`config.mk`:
```
export PLATFORM = ihp-sg13g2
export DESIGN_NAME = sd_dat_block_tx_flat
export DESIGN_NICKNAME = d
export VERILOG_FILES = /design/src/rtl/sd_dat_block_tx_if.sv /design/src/rtl/sd_dat_block_tx.sv /design/src/flat_wrapper.sv
export SDC_FILE = /design/constraint.sdc
export NUM_CORES = 1
export LEC_CHECK = 0
export BUFFER_PORTS_ARGS = -buffer_cell sg13g2_buf_2
export CORE_ASPECT_RATIO = 0.5
export CORE_MARGIN = 25
export CORE_UTILIZATION = 62
export CTS_CLUSTER_DIAMETER = 60
export DETAILED_ROUTE_END_ITERATION = 10
export PLACE_DENSITY = 0.94
export SLEW_MARGIN = 10
export SYNTH_ARGS = -nofsm -noshare
export SYNTH_HDL_FRONTEND = slang
export SYNTH_SLANG_ARGS = --single-unit
```
`constraint.sdc`:
```
create_clock -name clk -period 2.1 [get_ports clk]
set_clock_uncertainty 0.15 [all_clocks]
set_input_delay 0.315 -clock clk [delete_from_list [all_inputs] [get_ports clk]]
set_output_delay 0.315 -clock clk [all_outputs]
set_load 0.03 [all_outputs]
```
`src/rtl/sd_dat_block_tx_if.sv`:
```
// rtl/sd_dat_block_tx_if.sv - host byte stream, control/result and DAT0 pad signals of sd_dat_block_tx
interface sd_dat_block_tx_if;
    logic       bit_en;
    logic       start;
    logic [7:0] din;
    logic       din_valid;
    logic       din_ready;
    logic       dat_in;
    logic       dat_out;
    logic       dat_oe;
    logic       busy;
    logic       done;
    logic [2:0] status;

    modport master (
        output bit_en, start, din, din_valid, dat_in,
        input  din_ready, dat_out, dat_oe, busy, done, status
    );

    modport slave (
        input  bit_en, start, din, din_valid, dat_in,
        output din_ready, dat_out, dat_oe, busy, done, status
    );
endinterface

```
`src/rtl/sd_dat_block_tx.sv`:
```
// rtl/sd_dat_block_tx.sv - SD DAT0 single-block write transmitter: frame + CRC16 out, CRC token and busy in
module sd_dat_block_tx #(
    parameter int BLOCK_BYTES = 512,
    parameter int TOKEN_WAIT  = 64,
    parameter int BUSY_WAIT   = 65535
) (
    input  logic              clk,
    input  logic              resetn,
    sd_dat_block_tx_if.slave  bus
);
    localparam int BW  = $clog2(BLOCK_BYTES + 1);
    localparam int TW  = $clog2(TOKEN_WAIT + 1);
    localparam int UW  = $clog2(BUSY_WAIT + 1);
    localparam int TUW = (TW > UW) ? TW : UW;
    localparam int CW  = (TUW > 5) ? TUW : 5;

    localparam logic [BW-1:0] LAST_BYTE = BW'(BLOCK_BYTES - 1);
    localparam logic [CW-1:0] TOK_LAST  = CW'(TOKEN_WAIT - 1);
    localparam logic [CW-1:0] BUSY_LAST = CW'(BUSY_WAIT - 1);

    typedef enum logic [3:0] {
        S_IDLE, S_PRE, S_SB, S_DATA, S_CRC, S_EB, S_TURN,
        S_TOK_WAIT, S_TOK, S_BUSYW, S_ABORT, S_FIN
    } state_t;

    state_t        state;
    state_t        state_nxt;
    logic [BW-1:0] byte_cnt;
    logic [2:0]    bit_idx;
    logic [7:0]    shreg;
    logic [15:0]   crc;
    logic [CW-1:0] cnt;
    logic [2:0]    tok_bits;
    logic [2:0]    status_q;
    logic          dat_out_q;
    logic          dat_oe_q;
    logic          byte_last;
    logic          take_byte;
    logic          crc_inv;

    assign byte_last = (bit_idx == 3'd0);
    // A new byte is requested at the start bit and with bit 0 of every byte but the last.
    assign take_byte = (state == S_SB) ||
                       ((state == S_DATA) && byte_last && (byte_cnt != LAST_BYTE));
    assign crc_inv   = shreg[7] ^ crc[15];

    assign bus.din_ready = bus.bit_en && take_byte;
    assign bus.dat_out   = dat_out_q;
    assign bus.dat_oe    = dat_oe_q;
    assign bus.busy      = (state != S_IDLE);
    assign bus.done      = (state == S_FIN);
    assign bus.status    = status_q;

    always_ff @(posedge clk or negedge resetn) begin
        if (!resetn) begin
            state <= S_IDLE;
        end else begin
            state <= state_nxt;
        end
    end

    always_comb begin
        state_nxt = state;
        case (state)
            S_IDLE: if (bus.start) state_nxt = S_PRE;
            S_FIN:  state_nxt = S_IDLE;
            default: begin
                if (bus.bit_en) begin
                    case (state)
                        S_PRE:  state_nxt = S_SB;
                        S_SB:   state_nxt = bus.din_valid ? S_DATA : S_ABORT;
                        S_DATA: begin
                            if (byte_last) begin
                                if (byte_cnt == LAST_BYTE) state_nxt = S_CRC;
                                else if (!bus.din_valid)   state_nxt = S_ABORT;
                            end
                        end
                        S_CRC:  if (cnt == CW'(15)) state_nxt = S_EB;
                        S_EB:   state_nxt = S_TURN;
                        S_TURN: if (cnt == CW'(1)) state_nxt = S_TOK_WAIT;
                        S_TOK_WAIT: begin
                            if (!bus.dat_in)           state_nxt = S_TOK;
                            else if (cnt == TOK_LAST)  state_nxt = S_FIN;
                        end
                        S_TOK:   if (cnt == CW'(3)) state_nxt = S_BUSYW;
                        S_BUSYW: if (bus.dat_in || (cnt == BUSY_LAST)) state_nxt = S_FIN;
                        S_ABORT: state_nxt = S_FIN;
                        default: state_nxt = S_IDLE;
                    endcase
                end
            end
        endcase
    end

    always_ff @(posedge clk or negedge resetn) begin
        if (!resetn) begin
            byte_cnt  <= '0;
            bit_idx   <= 3'd0;
            shreg     <= 8'h00;
            crc       <= 16'h0000;
            cnt       <= '0;
            tok_bits  <= 3'b000;
            status_q  <= 3'b000;
            dat_out_q <= 1'b1;
            dat_oe_q  <= 1'b0;
        end else begin
            // cnt restarts on every state change and counts bit periods within a state.
            if (state_nxt != state) begin
                cnt <= '0;
            end else if (bus.bit_en && (state != S_IDLE)) begin
                cnt <= cnt + 1'b1;
            end

            case (state)
                S_IDLE: begin
                    if (bus.start) begin
                        crc      <= 16'h0000;
                        byte_cnt <= '0;
                    end
                end
                S_PRE: begin
                    if (bus.bit_en) begin
                        dat_out_q <= 1'b1;
                        dat_oe_q  <= 1'b1;
                    end
                end
                S_SB: begin
                    if (bus.bit_en) begin
                        dat_out_q <= 1'b0;
                        if (bus.din_valid) begin
                            shreg   <= bus.din;
                            bit_idx <= 3'd7;
                        end else begin
                            status_q <= 3'b000;
                        end
                    end
                end
                S_DATA: begin
                    if (bus.bit_en) begin
                        dat_out_q <= shreg[7];
                        crc       <= {crc[14:12], crc[11] ^ crc_inv, crc[10:5],
                                      crc[4] ^ crc_inv, crc[3:0], crc_inv};
                        shreg     <= {shreg[6:0], 1'b0};
                        bit_idx   <= bit_idx - 3'd1;
                        if (byte_last && (byte_cnt != LAST_BYTE)) begin
                            if (bus.din_valid) begin
                                shreg    <= bus.din;
                                bit_idx  <= 3'd7;
                                byte_cnt <= byte_cnt + 1'b1;
                            end else begin
                                status_q <= 3'b000;
                            end
                        end
                    end
                end
                S_CRC: begin
                    // CRC register stays frozen; cnt walks it from bit 15 down.
                    if (bus.bit_en) dat_out_q <= crc[4'd15 - cnt[3:0]];
                end
                S_EB: begin
                    if (bus.bit_en) dat_out_q <= 1'b1;
                end
                S_TURN: begin
                    if (bus.bit_en) begin
                        dat_out_q <= 1'b1;
                        dat_oe_q  <= 1'b0;
                    end
                end
                S_TOK_WAIT: begin
                    if (bus.bit_en && bus.dat_in && (cnt == TOK_LAST)) status_q <= 3'b111;
                end
                S_TOK: begin
                    if (bus.bit_en) begin
                        if (cnt < CW'(3)) tok_bits <= {tok_bits[1:0], bus.dat_in};
                        if (cnt == CW'(3)) status_q <= bus.dat_in ? tok_bits : 3'b011;
                    end
                end
                S_BUSYW: begin
                    if (bus.bit_en && !bus.dat_in && (cnt == BUSY_LAST)) status_q <= 3'b100;
                end
                S_ABORT: begin
                    if (bus.bit_en) begin
                        dat_out_q <= 1'b1;
                        dat_oe_q  <= 1'b0;
                    end
                end
                default: begin
                end
            endcase
        end
    end
endmodule

```
`src/flat_wrapper.sv`:
```
// flat-port wrapper written by rule: the top's interface ports become plain ports
module sd_dat_block_tx_flat 
#(
    parameter int BLOCK_BYTES = 512,
    parameter int TOKEN_WAIT  = 64,
    parameter int BUSY_WAIT   = 65535
)
  (clk, resetn, bus_bit_en, bus_start, bus_din, bus_din_valid, bus_dat_in, bus_din_ready, bus_dat_out, bus_dat_oe, bus_busy, bus_done, bus_status);
  sd_dat_block_tx_if bus_i ();
  input  logic clk;
  input  logic resetn;
  input wire logic [$bits(bus_i.bit_en)-1:0] bus_bit_en;
  input wire logic [$bits(bus_i.start)-1:0] bus_start;
  input wire logic [$bits(bus_i.din)-1:0] bus_din;
  input wire logic [$bits(bus_i.din_valid)-1:0] bus_din_valid;
  input wire logic [$bits(bus_i.dat_in)-1:0] bus_dat_in;
  output wire logic [$bits(bus_i.din_ready)-1:0] bus_din_ready;
  output wire logic [$bits(bus_i.dat_out)-1:0] bus_dat_out;
  output wire logic [$bits(bus_i.dat_oe)-1:0] bus_dat_oe;
  output wire logic [$bits(bus_i.busy)-1:0] bus_busy;
  output wire logic [$bits(bus_i.done)-1:0] bus_done;
  output wire logic [$bits(bus_i.status)-1:0] bus_status;
  assign bus_i.bit_en = bus_bit_en;
  assign bus_i.start = bus_start;
  assign bus_i.din = bus_din;
  assign bus_i.din_valid = bus_din_valid;
  assign bus_i.dat_in = bus_dat_in;
  assign bus_din_ready = bus_i.din_ready;
  assign bus_dat_out = bus_i.dat_out;
  assign bus_dat_oe = bus_i.dat_oe;
  assign bus_busy = bus_i.busy;
  assign bus_done = bus_i.done;
  assign bus_status = bus_i.status;
  sd_dat_block_tx #(.BLOCK_BYTES(BLOCK_BYTES), .TOKEN_WAIT(TOKEN_WAIT), .BUSY_WAIT(BUSY_WAIT)) u_core (.clk(clk), .resetn(resetn), .bus(bus_i));
endmodule
```
[After elaboration in Yosys (flattened, before gate mapping)]
Index checks and enable logic that the tools add are counted.
Word-level totals
  word-level logic and storage cells: 136
  register bits: 65
  output and inout bits: 8
  input port bits: 14
Cells by class
  bitwise logic cells: 3
  reduce and logical (&&, ||, !) cells: 30
  equality and inequality tests: 33
  order comparisons: 2
  $add $sub $neg: 4
  multiplexer cells: 54
Operators with widths (count)
  16-bit 2-to-1 mux: 4
  4-bit 2-to-1 mux: 12
  3-bit 2-to-1 mux: 14
  10-bit 2-to-1 mux: 4
  8-bit 2-to-1 mux: 5
  4-bit case mux with 10 select lines: 1
  16-bit case mux with 2 select lines: 1
  10-bit case mux with 2 select lines: 1
  2-bit inequality test, second input constant: 9
  16-bit by 1-bit adder with 16-bit output, second input constant: 1
  16-bit by 1-bit equality test with 1-bit output, second input constant: 1
  16-bit equality test, second input constant: 1
  16-bit by 2-bit equality test with 1-bit output, second input constant: 1
  16-bit by 4-bit equality test with 1-bit output, second input constant: 1
  16-bit by 6-bit equality test with 1-bit output, second input constant: 1
  4-bit by 3-bit equality test with 1-bit output, second input constant: 4
  4-bit equality test, second input constant: 4
  16-bit by 2-bit < comparator with 1-bit output, second input constant: 1
  8-bit case mux with 2 select lines: 1
  3-bit case mux with 5 select lines: 1
  10-bit by 1-bit adder with 10-bit output, second input constant: 1
  10-bit by 9-bit equality test with 1-bit output, second input constant: 1
  10-bit by 9-bit inequality test with 1-bit output, second input constant: 1
  2-bit by 1-bit inequality test with 1-bit output, second input constant: 5
  other kinds (27): 50

[Logic depth before layout (Yosys ltp)]
Gate-level depths: netlist (run 1).
  depth in word-level cells: 8
  gate-level depth with buffers: 10
  depth with buffers taken out: 6

[Worst setup path before layout (run 1)]
OpenSTA, ideal clock, no wires.
  kind: register -> register
  start: register u_core.byte_cnt[4]
  end: register u_core.cnt[3]
  path buffers: 3
  data arrival time: 1.315 ns
  data required time: 1.814 ns
  cell stages (with the launch flop): 10
  setup time: 0.136 ns
  slack: 0.499 ns
  cell sequence: dfrbpq_1 buf_8 and4_2 nand4_1 a221oi_1 a21o_2 buf_8 buf_16 nand3_1 nor4_2
On the way
  longest elaborated chain between the ends: 8
  elaborated cells between the ends (all ways): 9
  classes of those cells: eq/ne: 2; mux: 6; reduce/logical: 1
RTL lines
  start: declaration: line sd_dat_block_tx.sv:28  | logic [BW-1:0] byte_cnt;
  start signal: assignment: line sd_dat_block_tx.sv:149  | byte_cnt <= byte_cnt + 1'b1;
  10-bit by 9-bit equality test with 1-bit output (*): line sd_dat_block_tx.sv:74  | if (byte_cnt == LAST_BYTE) state_nxt = S_CRC;
  4-bit 2-to-1 mux (*): line sd_dat_block_tx.sv:74
  4-bit 2-to-1 mux (*): line sd_dat_block_tx.sv:73  | if (byte_last) begin
  4-bit case mux with 10 select lines (*): line sd_dat_block_tx.sv:69  | case (state)
  4-bit 2-to-1 mux (*): line sd_dat_block_tx.sv:68  | if (bus.bit_en) begin
  4-bit case mux with 2 select lines (*): line sd_dat_block_tx.sv:64  | case (state)
  4-bit inequality test (*): line sd_dat_block_tx.sv:108  | if (state_nxt != state) begin
  16-bit 2-to-1 mux or 2-bit nonzero test (tied branches)
  end signal: assignment: line sd_dat_block_tx.sv:111  | cnt <= cnt + 1'b1;
  end: declaration: line sd_dat_block_tx.sv:32  | logic [CW-1:0] cnt;
Every way passes the cells marked *; elsewhere a longest branch is shown, timed or not.
A chain may end at the register's enable or synchronous reset.

[Worst setup path after layout (run 1)]
  start: register u_core.byte_cnt[0]
  end: register u_core.cnt[6]
The elaborated chain is that of the path after synthesis.

==> impl_metrics.xml, run 1 <==
<?xml version="1.0" encoding="UTF-8"?>
<metrics>
  <group name="logic_synthesis">
    <metric name="synth_compound_area_share" unit="%">12.0</metric>
    <metric name="synth-main-ff-cell" unit="">sg13g2_dfrbpq_1</metric>
    <metric name="synth-xor-area-share" unit="%">3.65</metric>
    <metric name="synth.largest_area_cell" unit="">sg13g2_dfrbpq_1</metric>
    <metric name="post_synth_most_frequent_cells" unit="">sg13g2_dfrbpq_1 (65), sg13g2_inv_1 (31), sg13g2_o21ai_1 (30)</metric>
    <metric name="synth-simple-area-share" unit="%">23.4</metric>
    <metric name="yosysTopAreaCellShare" unit="%">42.2</metric>
    <metric name="synthDistinctLibCells" unit="">38</metric>
    <metric name="postSynthRegisterBits" unit="">65</metric>
    <metric name="yosys-top-cells-area" unit="">sg13g2_dfrbpq_1 (42%), sg13g2_mux2_1 (5.0%), sg13g2_nor4_2 (3.8%)</metric>
    <metric name="post-synth-top-count-cell" unit="">sg13g2_dfrbpq_1</metric>
    <metric name="synth_sequential_area_ratio" unit="%">42.2</metric>
    <metric name="synth.area.mux_share" unit="%">7.57</metric>
    <metric name="syn-cell-area" unit="sq mm">0.00755</metric>
    <metric name="synthesis.instances" unit="">441</metric>
    <metric name="syn-mean-instance-area" unit="sq um">17.1</metric>
    <metric name="yosys_warnings" unit="">1</metric>
    <metric name="synth_comb_area_leader" unit="">simple AND/OR/NAND/NOR gates</metric>
    <metric name="syn_nets" unit="">455</metric>
  </group>
  <group name="setup_path">
    <metric name="critical_path.endpoint_type" unit="">flip-flop</metric>
    <metric name="arrival" unit="ns">2.00</metric>
    <metric name="type_of_the_worst_setup_path" unit="">reg -&gt; reg</metric>
    <metric name="startpoint" unit="">u_core.byte_cnt[0]</metric>
    <metric name="timing.reg2reg.worst_path_depth" unit="">7</metric>
    <metric name="crit_path_start_kind" unit="">flip-flop</metric>
    <metric name="critical_path_peak_fanout" unit="">8</metric>
    <metric name="crit-reg2reg-capture" unit="">u_core.cnt[6]</metric>
    <metric name="rr_startpoint" unit="">u_core.byte_cnt[0]</metric>
    <metric name="regToRegSetupSlack" unit="ns">0.09</metric>
    <metric name="crit_required" unit="ns">2.10</metric>
  </group>
  <group name="status">
    <metric name="violations_in_the_final_reports" unit="">max-fanout violations</metric>
    <metric name="status" unit="">finished with violations</metric>
  </group>
  <group name="drt">
    <metric name="antenna_violating_nets_remaining" unit="">0</metric>
    <metric name="wirelength" unit="mm">15.6</metric>
    <metric name="wl_metal3" unit="mm">6.34</metric>
    <metric name="top_metal_layer_carrying_routed_signals" unit="">Metal5</metric>
    <metric name="remaining_drc_errors" unit="">0</metric>
    <metric name="drt_pass1_iterations" unit="">4</metric>
    <metric name="drt-wirelength-per-cell" unit="um">30.6</metric>
    <metric name="wirelength_metal2" unit="mm">7.39</metric>
    <metric name="detailed_route_via_count" unit="">3938</metric>
    <metric name="drtIter0Drc" unit="">424</metric>
    <metric name="detailroute.wirelength.metal4" unit="mm">1.79</metric>
    <metric name="vias_per_cell" unit="">7.72</metric>
  </group>
  <group name="die">
    <metric name="io_pins" unit="">22</metric>
    <metric name="die_height" unit="um">128</metric>
    <metric name="placementRows" unit="">20</metric>
    <metric name="die_width" unit="um">206</metric>
    <metric name="initial_util" unit="%">64.2</metric>
    <metric name="placeableCoreArea" unit="sq mm">0.0118</metric>
    <metric name="die-area" unit="sq mm">0.0264</metric>
    <metric name="well_tap_count" unit="">0</metric>
  </group>
  <group name="global_routing">
    <metric name="first_global_vias" unit="">3618</metric>
    <metric name="maximum_number_of_pins_on_one_net_before_global_route_repair" unit="">17</metric>
    <metric name="gr-total-overflow" unit="">0</metric>
    <metric name="grt_pass1_wl" unit="mm">24.2</metric>
    <metric name="antenna_found_initial" unit="">0</metric>
    <metric name="groute.usage.overall" unit="%">7.95</metric>
  </group>
  <group name="power_and_ir_drop">
    <metric name="power.sequential.fraction" unit="%">43.0</metric>
    <metric name="power_frac_clock" unit="%">31.8</metric>
    <metric name="p_sw_share" unit="%">27.9</metric>
    <metric name="power.internal" unit="mW">3.74</metric>
    <metric name="cellLeakagePower" unit="nW">287</metric>
    <metric name="switchingPower" unit="mW">1.45</metric>
    <metric name="comb_power_share" unit="%">25.3</metric>
    <metric name="peakVddDrop" unit="V">0.0128</metric>
    <metric name="pwr_density_cell" unit="mW/mm^2">622</metric>
  </group>
  <group name="timing">
    <metric name="maxSlewHeadroom" unit="%">84.6</metric>
    <metric name="max_clock_freq" unit="MHz">498</metric>
    <metric name="rsz0062_at_grt" unit="">no</metric>
    <metric name="max_fanout_violation_count" unit="">1</metric>
    <metric name="tns" unit="ns">0</metric>
    <metric name="max_slew.worst_pin.slew" unit="ns">0.387</metric>
    <metric name="finalHoldViolCount" unit="">0</metric>
    <metric name="final_period_minus_worst_setup_slack" unit="ns">2.01</metric>
    <metric name="slew_violations" unit="">0</metric>
    <metric name="min_period_over_period" unit="%">95.6</metric>
    <metric name="setup-violations-final" unit="">0</metric>
    <metric name="timing.hold.ws" unit="ns">0.0504</metric>
  </group>
  <group name="placement">
    <metric name="gp_congestion" unit="">0.485</metric>
    <metric name="post_dp_hpwl" unit="mm">9.79</metric>
    <metric name="place.port_buffers" unit="">21</metric>
    <metric name="post_dp_cell_area" unit="sq mm">0.00745</metric>
  </group>
  <group name="clocking">
    <metric name="ctsHoldBuffers" unit="">0</metric>
    <metric name="clkSlewWorstSetupHoldPaths" unit="ns">0.03</metric>
    <metric name="clock_sink_count" unit="">65</metric>
    <metric name="insertion_delay" unit="ns">0.30</metric>
    <metric name="clock_tree.buffer_depth" unit="">2</metric>
    <metric name="cts.root.buffer_cell" unit="">sg13g2_buf_8</metric>
    <metric name="tritoncts.num_buffers" unit="">17</metric>
    <metric name="cts_tree" unit="">done</metric>
    <metric name="number_of_h_tree_levels" unit="">4</metric>
  </group>
  <group name="layout">
    <metric name="num-nets-final" unit="">511</metric>
    <metric name="syn2layout_area_growth" unit="%">10.6</metric>
    <metric name="postLayoutCellArea" unit="sq mm">0.00834</metric>
    <metric name="finish.utilization" unit="%">71.0</metric>
    <metric name="n_fill_cell" unit="">443</metric>
    <metric name="antennaDiodeCount" unit="">0</metric>
    <metric name="drive_above_1_share" unit="%">13.5</metric>
  </group>
  <group name="worst_hold_path">
    <metric name="hold-path-cell-count" unit="">3</metric>
    <metric name="worst_hold_path.endpoint" unit="">u_core.shreg[0]</metric>
    <metric name="hp-class" unit="">in -&gt; reg</metric>
    <metric name="min-delay-start" unit="">bus_din[0]</metric>
  </group>
  <group name="flow_run">
    <metric name="drv.max_cap_violation_count" unit="">0</metric>
  </group>
</metrics>
## through the flow
step / std cells / power (mW) / setup slack [ns]
floorplan: 441 / 3.33 / 0.499
global placement: 470 / 3.36 / 0.272
detailed placement: 470 / 3.40 / 0.171
CTS: 502 / 5.12 / 0.0911
global route: 510 / 5.38 / 0.0127
finish: 510 / 5.19 / 0.0921
## state kept, by name, indices dropped and copies added (netlist names)
name	flops
u_core.bit_idx	3
u_core.crc	16
u_core.bus.dat_oe	1
u_core.byte_cnt	10
u_core.tok_bits	3
u_core.bus.dat_out	1
u_core.cnt	16
u_core.bus.status	3
u_core.shreg	8
u_core.state	4
## how the worst max path moves through the flow
stage,to,slack [ns],depth (start not counted)
2_1_floorplan,u_core.cnt[3],0.50,9
3_3_place_gp,u_core.cnt[9],0.27,7
3_5_place_dp,u_core.cnt[13],0.17,8
4_1_cts,u_core.cnt[1],0.09,8
5_1_grt,u_core.cnt[6],0.01,7
6_report,u_core.cnt[6],0.09,7
## critical path, stage by stage (launching register included)
cell and delay [ns]:
sg13g2_dfrbpq_1 0.25, sg13g2_and4_2 0.24, sg13g2_nand4_1 0.23, sg13g2_a221oi_1 0.31, sg13g2_a21o_2 0.23, sg13g2_buf_1 0.19
sg13g2_nand3_1 0.14, sg13g2_nor4_2 0.12
## power by group through the flow
stage | registers, mW | logic [mW] | clock network [mW]
2_1_floorplan | 2.18 | 1.15 | 0
3_3_place_gp | 2.22 | 1.15 | 0
3_5_place_dp | 2.23 | 1.18 | 0
4_1_cts | 2.22 | 1.24 | 1.66
5_1_grt | 2.25 | 1.40 | 1.72
6_report | 2.23 | 1.31 | 1.65
## cells in the final DEF (no fill, tap or decap), drive strengths merged
cell,count
a21o,10
a21oi,23
a221oi,6
a22oi,18
and2,7
and3,1
and4,4
buf,95
dfrbpq,65
inv,46
mux2,21
mux4,5
nand2,28
nand2b,10
nand3,29
nand3b,3
nand4,11
nor2,20
nor2b,2
nor3,10
nor4,31
o21ai,30
or2,10
or3,5
or4,1
xnor2,12
xor2,7
## repair_timing
| action | in CTS | in global routing |
|---|---|---|
| gates resized for setup | 0 | 1 |
| setup buffers | 0 | 8 |
| endpoints found under the setup margin | 0 | 13 |
## logic make-up (layout without fill, tap and decap cells)
| kind of cell | count (synthesis) | after routing |
|---|---|---|
| AO/OA/AOI/OAI | 87 | 87 |
| XOR/XNOR | 19 | 19 |
| buffers and inverters | 72 | 141 |
| flip-flops | 65 | 65 |
| multiplexers | 26 | 26 |
| AND/OR/NAND/NOR | 172 | 172 |
## routing by layer
layer	global-route usage, %	vias up
Metal5	0	-
Metal4	0.570	25
Metal3	11.5	327
Metal1	-	1762
Metal2	21.0	1824
## area by class of cell
cell class,instances,area (sq um),area share [%]
Multi-Input combinational cell,304,3530,42.3
Sequential cell,65,3180,38.2
Clock buffer,17,749,8.98
Timing Repair Buffer,78,633,7.59
Inverter,31,169,2.02
Clock inverter,15,81.6,0.978
Power figures use the tool's default switching activity.
==> run 2: changes to the inputs <==
- clock period: 2.1 -> 1.92 ns (I/O delays scaled with it)
==> impl_metrics.xml, run 2 (synthesis gave the netlist of run 1 again) <==
<?xml version="1.0" encoding="UTF-8"?>
<metrics>
  <group name="status">
    <metric name="status" unit="">finished with violations</metric>
    <metric name="violations_in_the_final_reports" unit="">max-fanout violations, negative setup slack</metric>
  </group>
  <group name="setup_path">
    <metric name="cp_slowest_stage_delay" unit="ns">0.31</metric>
    <metric name="crit_required" unit="ns">1.93</metric>
    <metric name="critical_path_peak_fanout" unit="">8</metric>
    <metric name="arrival" unit="ns">1.94</metric>
    <metric name="slowest_cp_cell" unit="">sg13g2_nor4_1</metric>
    <metric name="crit_buf_inv" unit="">2</metric>
    <metric name="type_of_the_worst_setup_path" unit="">reg -&gt; reg</metric>
    <metric name="crit_path_start_kind" unit="">flip-flop</metric>
    <metric name="timing.critical_path.cells" unit="">nor4_1, nand4_1, a21o_1, a21o_1, a221oi_1, buf_1, buf_1, nor4_1</metric>
    <metric name="crit_family" unit="">simple AND/OR/NAND/NOR gates</metric>
    <metric name="critical_path.endpoint_type" unit="">flip-flop</metric>
  </group>
  <group name="clocking">
    <metric name="clock_tree.buffer_depth" unit="">2</metric>
    <metric name="clock_sink_count" unit="">65</metric>
    <metric name="cts.root.buffer_cell" unit="">sg13g2_buf_8</metric>
    <metric name="clkSlewWorstSetupHoldPaths" unit="ns">0.03</metric>
    <metric name="tritoncts.num_buffers" unit="">17</metric>
    <metric name="cts_tree" unit="">done</metric>
    <metric name="insertion_delay" unit="ns">0.29</metric>
    <metric name="number_of_h_tree_levels" unit="">4</metric>
  </group>
  <group name="timing">
    <metric name="tns" unit="ns">-0.00375</metric>
    <metric name="slew_violations" unit="">0</metric>
    <metric name="timing.hold.ws" unit="ns">0.0266</metric>
    <metric name="max_fanout_violation_count" unit="">1</metric>
    <metric name="setup-violations-final" unit="">1</metric>
    <metric name="maxSlewHeadroom" unit="%">87.1</metric>
    <metric name="min_period_over_period" unit="%">100</metric>
    <metric name="max_slew.worst_pin.slew" unit="ns">0.325</metric>
    <metric name="max_clock_freq" unit="MHz">520</metric>
    <metric name="finalHoldViolCount" unit="">0</metric>
    <metric name="final_period_minus_worst_setup_slack" unit="ns">1.92</metric>
    <metric name="layout_setup_ws" unit="ns">-0.00375</metric>
  </group>
  <group name="placement">
    <metric name="gp_congestion" unit="">0.491</metric>
    <metric name="dp_slack" unit="ns">0.00747</metric>
    <metric name="place.port_buffers" unit="">21</metric>
    <metric name="post_dp_hpwl" unit="mm">10.4</metric>
  </group>
  <group name="layout">
    <metric name="layout_common_cells" unit="">sg13g2_dfrbpq_1 (65), sg13g2_buf_1 (52), sg13g2_inv_1 (46)</metric>
    <metric name="drive_above_1_share" unit="%">13.4</metric>
    <metric name="syn2layout_area_growth" unit="%">10.8</metric>
    <metric name="antennaDiodeCount" unit="">0</metric>
    <metric name="finish.utilization" unit="%">71.1</metric>
    <metric name="top_regs" unit="">u_core.cnt: 16 flops, u_core.crc: 16 flops, u_core.byte_cnt: 10 flops</metric>
    <metric name="num-nets-final" unit="">515</metric>
    <metric name="layout.cells.most_common" unit="">sg13g2_dfrbpq_1</metric>
    <metric name="multi_input_comb_area" unit="sq mm">0.00352</metric>
    <metric name="n_fill_cell" unit="">431</metric>
    <metric name="final-seq-area" unit="sq mm">0.00318</metric>
  </group>
  <group name="power_and_ir_drop">
    <metric name="cellLeakagePower" unit="nW">290</metric>
    <metric name="switchingPower" unit="mW">1.56</metric>
    <metric name="power_frac_clock" unit="%">31.8</metric>
    <metric name="power.internal" unit="mW">4.08</metric>
    <metric name="power.sequential.fraction" unit="%">43.0</metric>
    <metric name="comb_power_share" unit="%">25.2</metric>
    <metric name="pwr_density_cell" unit="mW/mm^2">674</metric>
    <metric name="peakVddDrop" unit="V">0.00986</metric>
    <metric name="p_sw_share" unit="%">27.7</metric>
  </group>
  <group name="global_routing">
    <metric name="gr-total-overflow" unit="">0</metric>
    <metric name="groute.usage.overall" unit="%">8.05</metric>
    <metric name="maximum_number_of_pins_on_one_net_before_global_route_repair" unit="">17</metric>
    <metric name="antenna_found_initial" unit="">0</metric>
    <metric name="grt_pass1_wl" unit="mm">24.5</metric>
    <metric name="first_global_vias" unit="">3694</metric>
  </group>
  <group name="drt">
    <metric name="vias_per_cell" unit="">7.63</metric>
    <metric name="detailed_route_via_count" unit="">3923</metric>
    <metric name="wirelength" unit="mm">15.8</metric>
    <metric name="drt_pass1_iterations" unit="">4</metric>
    <metric name="drt-wirelength-per-cell" unit="um">30.7</metric>
    <metric name="drtIter0Drc" unit="">401</metric>
    <metric name="antenna_violating_nets_remaining" unit="">0</metric>
    <metric name="remaining_drc_errors" unit="">0</metric>
  </group>
  <group name="die">
    <metric name="io_pins" unit="">22</metric>
    <metric name="placementRows" unit="">20</metric>
    <metric name="initial_util" unit="%">64.2</metric>
    <metric name="die_height" unit="um">128</metric>
    <metric name="placeableCoreArea" unit="sq mm">0.0118</metric>
    <metric name="well_tap_count" unit="">0</metric>
    <metric name="die-area" unit="sq mm">0.0264</metric>
    <metric name="die_width" unit="um">206</metric>
  </group>
  <group name="worst_hold_path">
    <metric name="hp-class" unit="">in -&gt; reg</metric>
  </group>
  <group name="flow_run">
    <metric name="drv.max_cap_violation_count" unit="">0</metric>
  </group>
</metrics>
[run 2: metrics by stage]
step | cell area [sq um] | cells | total power, mW
2_1_floorplan | 7550 | 441 | 3.64
3_3_place_gp | 7490 | 478 | 3.67
3_5_place_dp | 7490 | 478 | 3.74
4_1_cts | 8320 | 511 | 5.59
5_1_grt | 8360 | 514 | 5.85
6_report | 8360 | 514 | 5.64
[run 2: final timing paths]
check / start / end / slack (ns) / depth (start not counted)
worst max-delay path: u_core.cnt[4] / u_core.cnt[0] / -0.004 / 8
worst min-delay path: bus_din[0] / u_core.shreg[0] / 0.03 / 3
worst max register to register: u_core.cnt[4] / u_core.cnt[0] / -0.004 / 8
worst min register to register: u_core.shreg[0] / u_core.shreg[0] / 0.17 / 2
max in group asynchronous: resetn / u_core.crc[6] / 1.00 / 3
min in group asynchronous: resetn / u_core.bus.status[1] / 0.11 / 1
[run 2: repair_timing]
action,4_1_cts,5_1_grt
setup endpoints to repair,7,15
setup buffers,1,3
gates resized for setup,0,4
hold buffers,0,0
pin swaps,1,2
[run 2: per-layer routing]
layer | share of wire, % | track usage [%] | up-vias | wire length, um
Metal5 | 0.91 | 0.0132 | - | 144
Metal4 | 14 | 0.933 | 25 | 2250
Metal3 | 41 | 11.5 | 382 | 6470
Metal2 | 44 | 21.0 | 1749 | 6920
Metal1 | - | - | 1767 | -
[run 2: final cells by class]
cell class | count | area share [%]
multi-input cells | 304 | 42.1
flip-flops and latches | 65 | 38.1
clock buffers | 17 | 8.96
repair buffers | 82 | 7.83
inverters | 31 | 2.02
clock inverters | 15 | 0.976
[run 2: power by group through the flow]
stage	clock network [mW]	logic (mW)	registers (mW)
after global routing	1.87	1.53	2.45
final	1.79	1.42	2.43
after floorplan	0	1.25	2.39
after global placement	0	1.25	2.42
after CTS	1.80	1.36	2.42
after detailed placement	0	1.31	2.43
[run 2: tightest hold or removal path, cell delays in order]
cell	delay [ns]
sg13g2_buf_2	0.06
sg13g2_nand2_1	0.03
sg13g2_o21ai_1	0.05
==> run 3: changes to the inputs <==
- PLACE_DENSITY: 0.94 -> unset
- PLACE_DENSITY_LB_ADDON: unset -> 0.08
==> impl_metrics.xml, run 3 (synthesis gave the netlist of run 1 again) <==
<?xml version="1.0" encoding="UTF-8"?>
<metrics>
  <group name="worst_hold_path">
    <metric name="hp-class" unit="">in -&gt; async</metric>
  </group>
  <group name="timing">
    <metric name="max_clock_freq" unit="MHz">557</metric>
    <metric name="max_slew.worst_pin.slew" unit="ns">0.321</metric>
    <metric name="maxSlewHeadroom" unit="%">87.2</metric>
    <metric name="finalHoldViolCount" unit="">0</metric>
    <metric name="slew_violations" unit="">0</metric>
    <metric name="final_period_minus_worst_setup_slack" unit="ns">1.79</metric>
    <metric name="min_period_over_period" unit="%">93.4</metric>
    <metric name="setup-violations-final" unit="">0</metric>
    <metric name="layout_setup_ws" unit="ns">0.126</metric>
    <metric name="timing.hold.ws" unit="ns">0.0595</metric>
    <metric name="max_fanout_violation_count" unit="">1</metric>
  </group>
  <group name="drt">
    <metric name="detailed_route_via_count" unit="">3527</metric>
    <metric name="drt_pass1_iterations" unit="">5</metric>
    <metric name="drtIter0Drc" unit="">229</metric>
    <metric name="wirelength" unit="mm">13.5</metric>
    <metric name="remaining_drc_errors" unit="">0</metric>
    <metric name="drt-wirelength-per-cell" unit="um">26.8</metric>
    <metric name="antenna_violating_nets_remaining" unit="">0</metric>
    <metric name="vias_per_cell" unit="">7.00</metric>
  </group>
  <group name="setup_path">
    <metric name="slowest_cp_cell" unit="">sg13g2_dfrbpq_1</metric>
    <metric name="timing.reg2reg.worst_path_depth" unit="">8</metric>
    <metric name="rr_startpoint" unit="">u_core.state[2]</metric>
    <metric name="crit_family" unit="">simple AND/OR/NAND/NOR gates</metric>
    <metric name="cp_slowest_stage_delay" unit="ns">0.27</metric>
    <metric name="regToRegSetupSlack" unit="ns">0.13</metric>
    <metric name="crit_required" unit="ns">1.91</metric>
    <metric name="crit-reg2reg-capture" unit="">u_core.cnt[2]</metric>
    <metric name="crit_path_start_kind" unit="">flip-flop</metric>
    <metric name="arrival" unit="ns">1.78</metric>
    <metric name="timing.critical_path.cells" unit="">buf_2, or2_1, nor2_2, a221oi_1, a21o_2, buf_1, nand3_1, nor4_1</metric>
    <metric name="critical_path_peak_fanout" unit="">8</metric>
    <metric name="crit_buf_inv" unit="">2</metric>
    <metric name="type_of_the_worst_setup_path" unit="">reg -&gt; reg</metric>
    <metric name="critical_path.endpoint_type" unit="">flip-flop</metric>
  </group>
  <group name="status">
    <metric name="status" unit="">finished with violations</metric>
    <metric name="violations_in_the_final_reports" unit="">max-fanout violations</metric>
  </group>
  <group name="die">
    <metric name="die-area" unit="sq mm">0.0264</metric>
    <metric name="placeableCoreArea" unit="sq mm">0.0118</metric>
    <metric name="die_width" unit="um">206</metric>
    <metric name="placementRows" unit="">20</metric>
    <metric name="die_height" unit="um">128</metric>
    <metric name="io_pins" unit="">22</metric>
    <metric name="well_tap_count" unit="">0</metric>
    <metric name="initial_util" unit="%">64.2</metric>
  </group>
  <group name="placement">
    <metric name="post_place_cells" unit="">468</metric>
    <metric name="post_dp_hpwl" unit="mm">10.0</metric>
    <metric name="dp_slack" unit="ns">0.0499</metric>
    <metric name="place.port_buffers" unit="">21</metric>
    <metric name="gp_congestion" unit="">0.486</metric>
  </group>
  <group name="power_and_ir_drop">
    <metric name="cellLeakagePower" unit="nW">274</metric>
    <metric name="peakVddDrop" unit="V">0.0167</metric>
    <metric name="pwr_density_cell" unit="mW/mm^2">666</metric>
  </group>
  <group name="clocking">
    <metric name="number_of_h_tree_levels" unit="">4</metric>
    <metric name="cts.root.buffer_cell" unit="">sg13g2_buf_8</metric>
    <metric name="cts_tree" unit="">done</metric>
    <metric name="clkSlewWorstSetupHoldPaths" unit="ns">0.03</metric>
    <metric name="clock_sink_count" unit="">65</metric>
    <metric name="insertion_delay" unit="ns">0.30</metric>
    <metric name="tritoncts.num_buffers" unit="">17</metric>
    <metric name="clock_tree.buffer_depth" unit="">2</metric>
  </group>
  <group name="global_routing">
    <metric name="global_route.peak_usage_layer" unit="">Metal2</metric>
    <metric name="groute.usage.overall" unit="%">7.14</metric>
    <metric name="gr-usage-metal3" unit="%">11.4</metric>
    <metric name="gr-total-overflow" unit="">0</metric>
    <metric name="use_metal4" unit="%">0.0518</metric>
    <metric name="first_global_vias" unit="">3446</metric>
    <metric name="maximum_number_of_pins_on_one_net_before_global_route_repair" unit="">17</metric>
    <metric name="grt_pass1_wl" unit="mm">21.8</metric>
    <metric name="use_metal2" unit="%">17.9</metric>
    <metric name="antenna_found_initial" unit="">0</metric>
  </group>
  <group name="layout">
    <metric name="top_regs" unit="">u_core.cnt: 16 flops, u_core.crc: 16 flops, u_core.byte_cnt: 10 flops</metric>
    <metric name="antennaDiodeCount" unit="">0</metric>
    <metric name="syn2layout_area_growth" unit="%">10.3</metric>
    <metric name="n_fill_cell" unit="">528</metric>
    <metric name="layout_common_cells" unit="">sg13g2_dfrbpq_1 (65), sg13g2_inv_1 (46), sg13g2_buf_1 (38)</metric>
    <metric name="layout.cells.most_common" unit="">sg13g2_dfrbpq_1</metric>
    <metric name="drive_above_1_share" unit="%">14.5</metric>
    <metric name="instances_no_fill" unit="">504</metric>
    <metric name="finish.utilization" unit="%">70.8</metric>
    <metric name="num-nets-final" unit="">505</metric>
  </group>
  <group name="flow_run">
    <metric name="drv.max_cap_violation_count" unit="">0</metric>
  </group>
</metrics>
-- run 3: metal layers --
layer	wire (um)	share of wire, %
Metal3	6070	45
Metal2	6800	50
Metal5	55	0.41
Metal4	584	4.3
-- run 3: repair_timing --
| action | 4_1_cts | 5_1_grt |
|---|---|---|
| hold buffers | 1 | 0 |
| endpoints found under the hold margin | 1 | 0 |
| resized for setup | 0 | 7 |
| setup buffers | 0 | 3 |
| setup endpoints to repair | 0 | 16 |
-- run 3: cell type report --
| type | count | area, sq um | share of cell area, % |
|---|---|---|---|
| inverters | 31 | 169 | 2.03 |
| repair buffers | 72 | 611 | 7.35 |
| multi-input cells | 304 | 3530 | 42.4 |
| clock inverters | 15 | 81.6 | 0.981 |
| clock buffers | 17 | 749 | 9.00 |
| flip-flops and latches | 65 | 3180 | 38.3 |
-- run 3: report_power, final --
| group | internal [mW] | switching (mW) | total, mW |
|---|---|---|---|
| Clock | 1.27 | 0.527 | 1.80 |
| Sequential | 2.24 | 0.184 | 2.43 |
| Combinational | 0.556 | 0.766 | 1.32 |
| Total | 4.07 | 1.48 | 5.55 |
-- run 3: per-stage QoR --
| stage | instance area (sq um) | setup TNS [ns] | power (mW) |
|---|---|---|---|
| after floorplan | 7550 | 0 | 3.64 |
| after global placement | 7440 | 0 | 3.69 |
| after detailed placement | 7440 | 0 | 3.72 |
| after CTS | 8280 | 0 | 5.53 |
| after global routing | 8320 | -0.00325 | 5.78 |
| final | 8320 | 0 | 5.55 |
-- run 3: worst max path at each step --
stage                      to  cells past startpoint  slack, ns          startpoint
3_5_place_dp    u_core.cnt[2]                      7       0.05  u_core.byte_cnt[4]
5_1_grt         u_core.cnt[2]                      8     -0.003     u_core.state[2]
2_1_floorplan   u_core.cnt[3]                      9       0.32  u_core.byte_cnt[4]
6_report        u_core.cnt[2]                      8       0.13     u_core.state[2]
3_3_place_gp   u_core.cnt[13]                      7       0.13     u_core.state[3]
4_1_cts         u_core.cnt[2]                      7       0.03  u_core.byte_cnt[4]
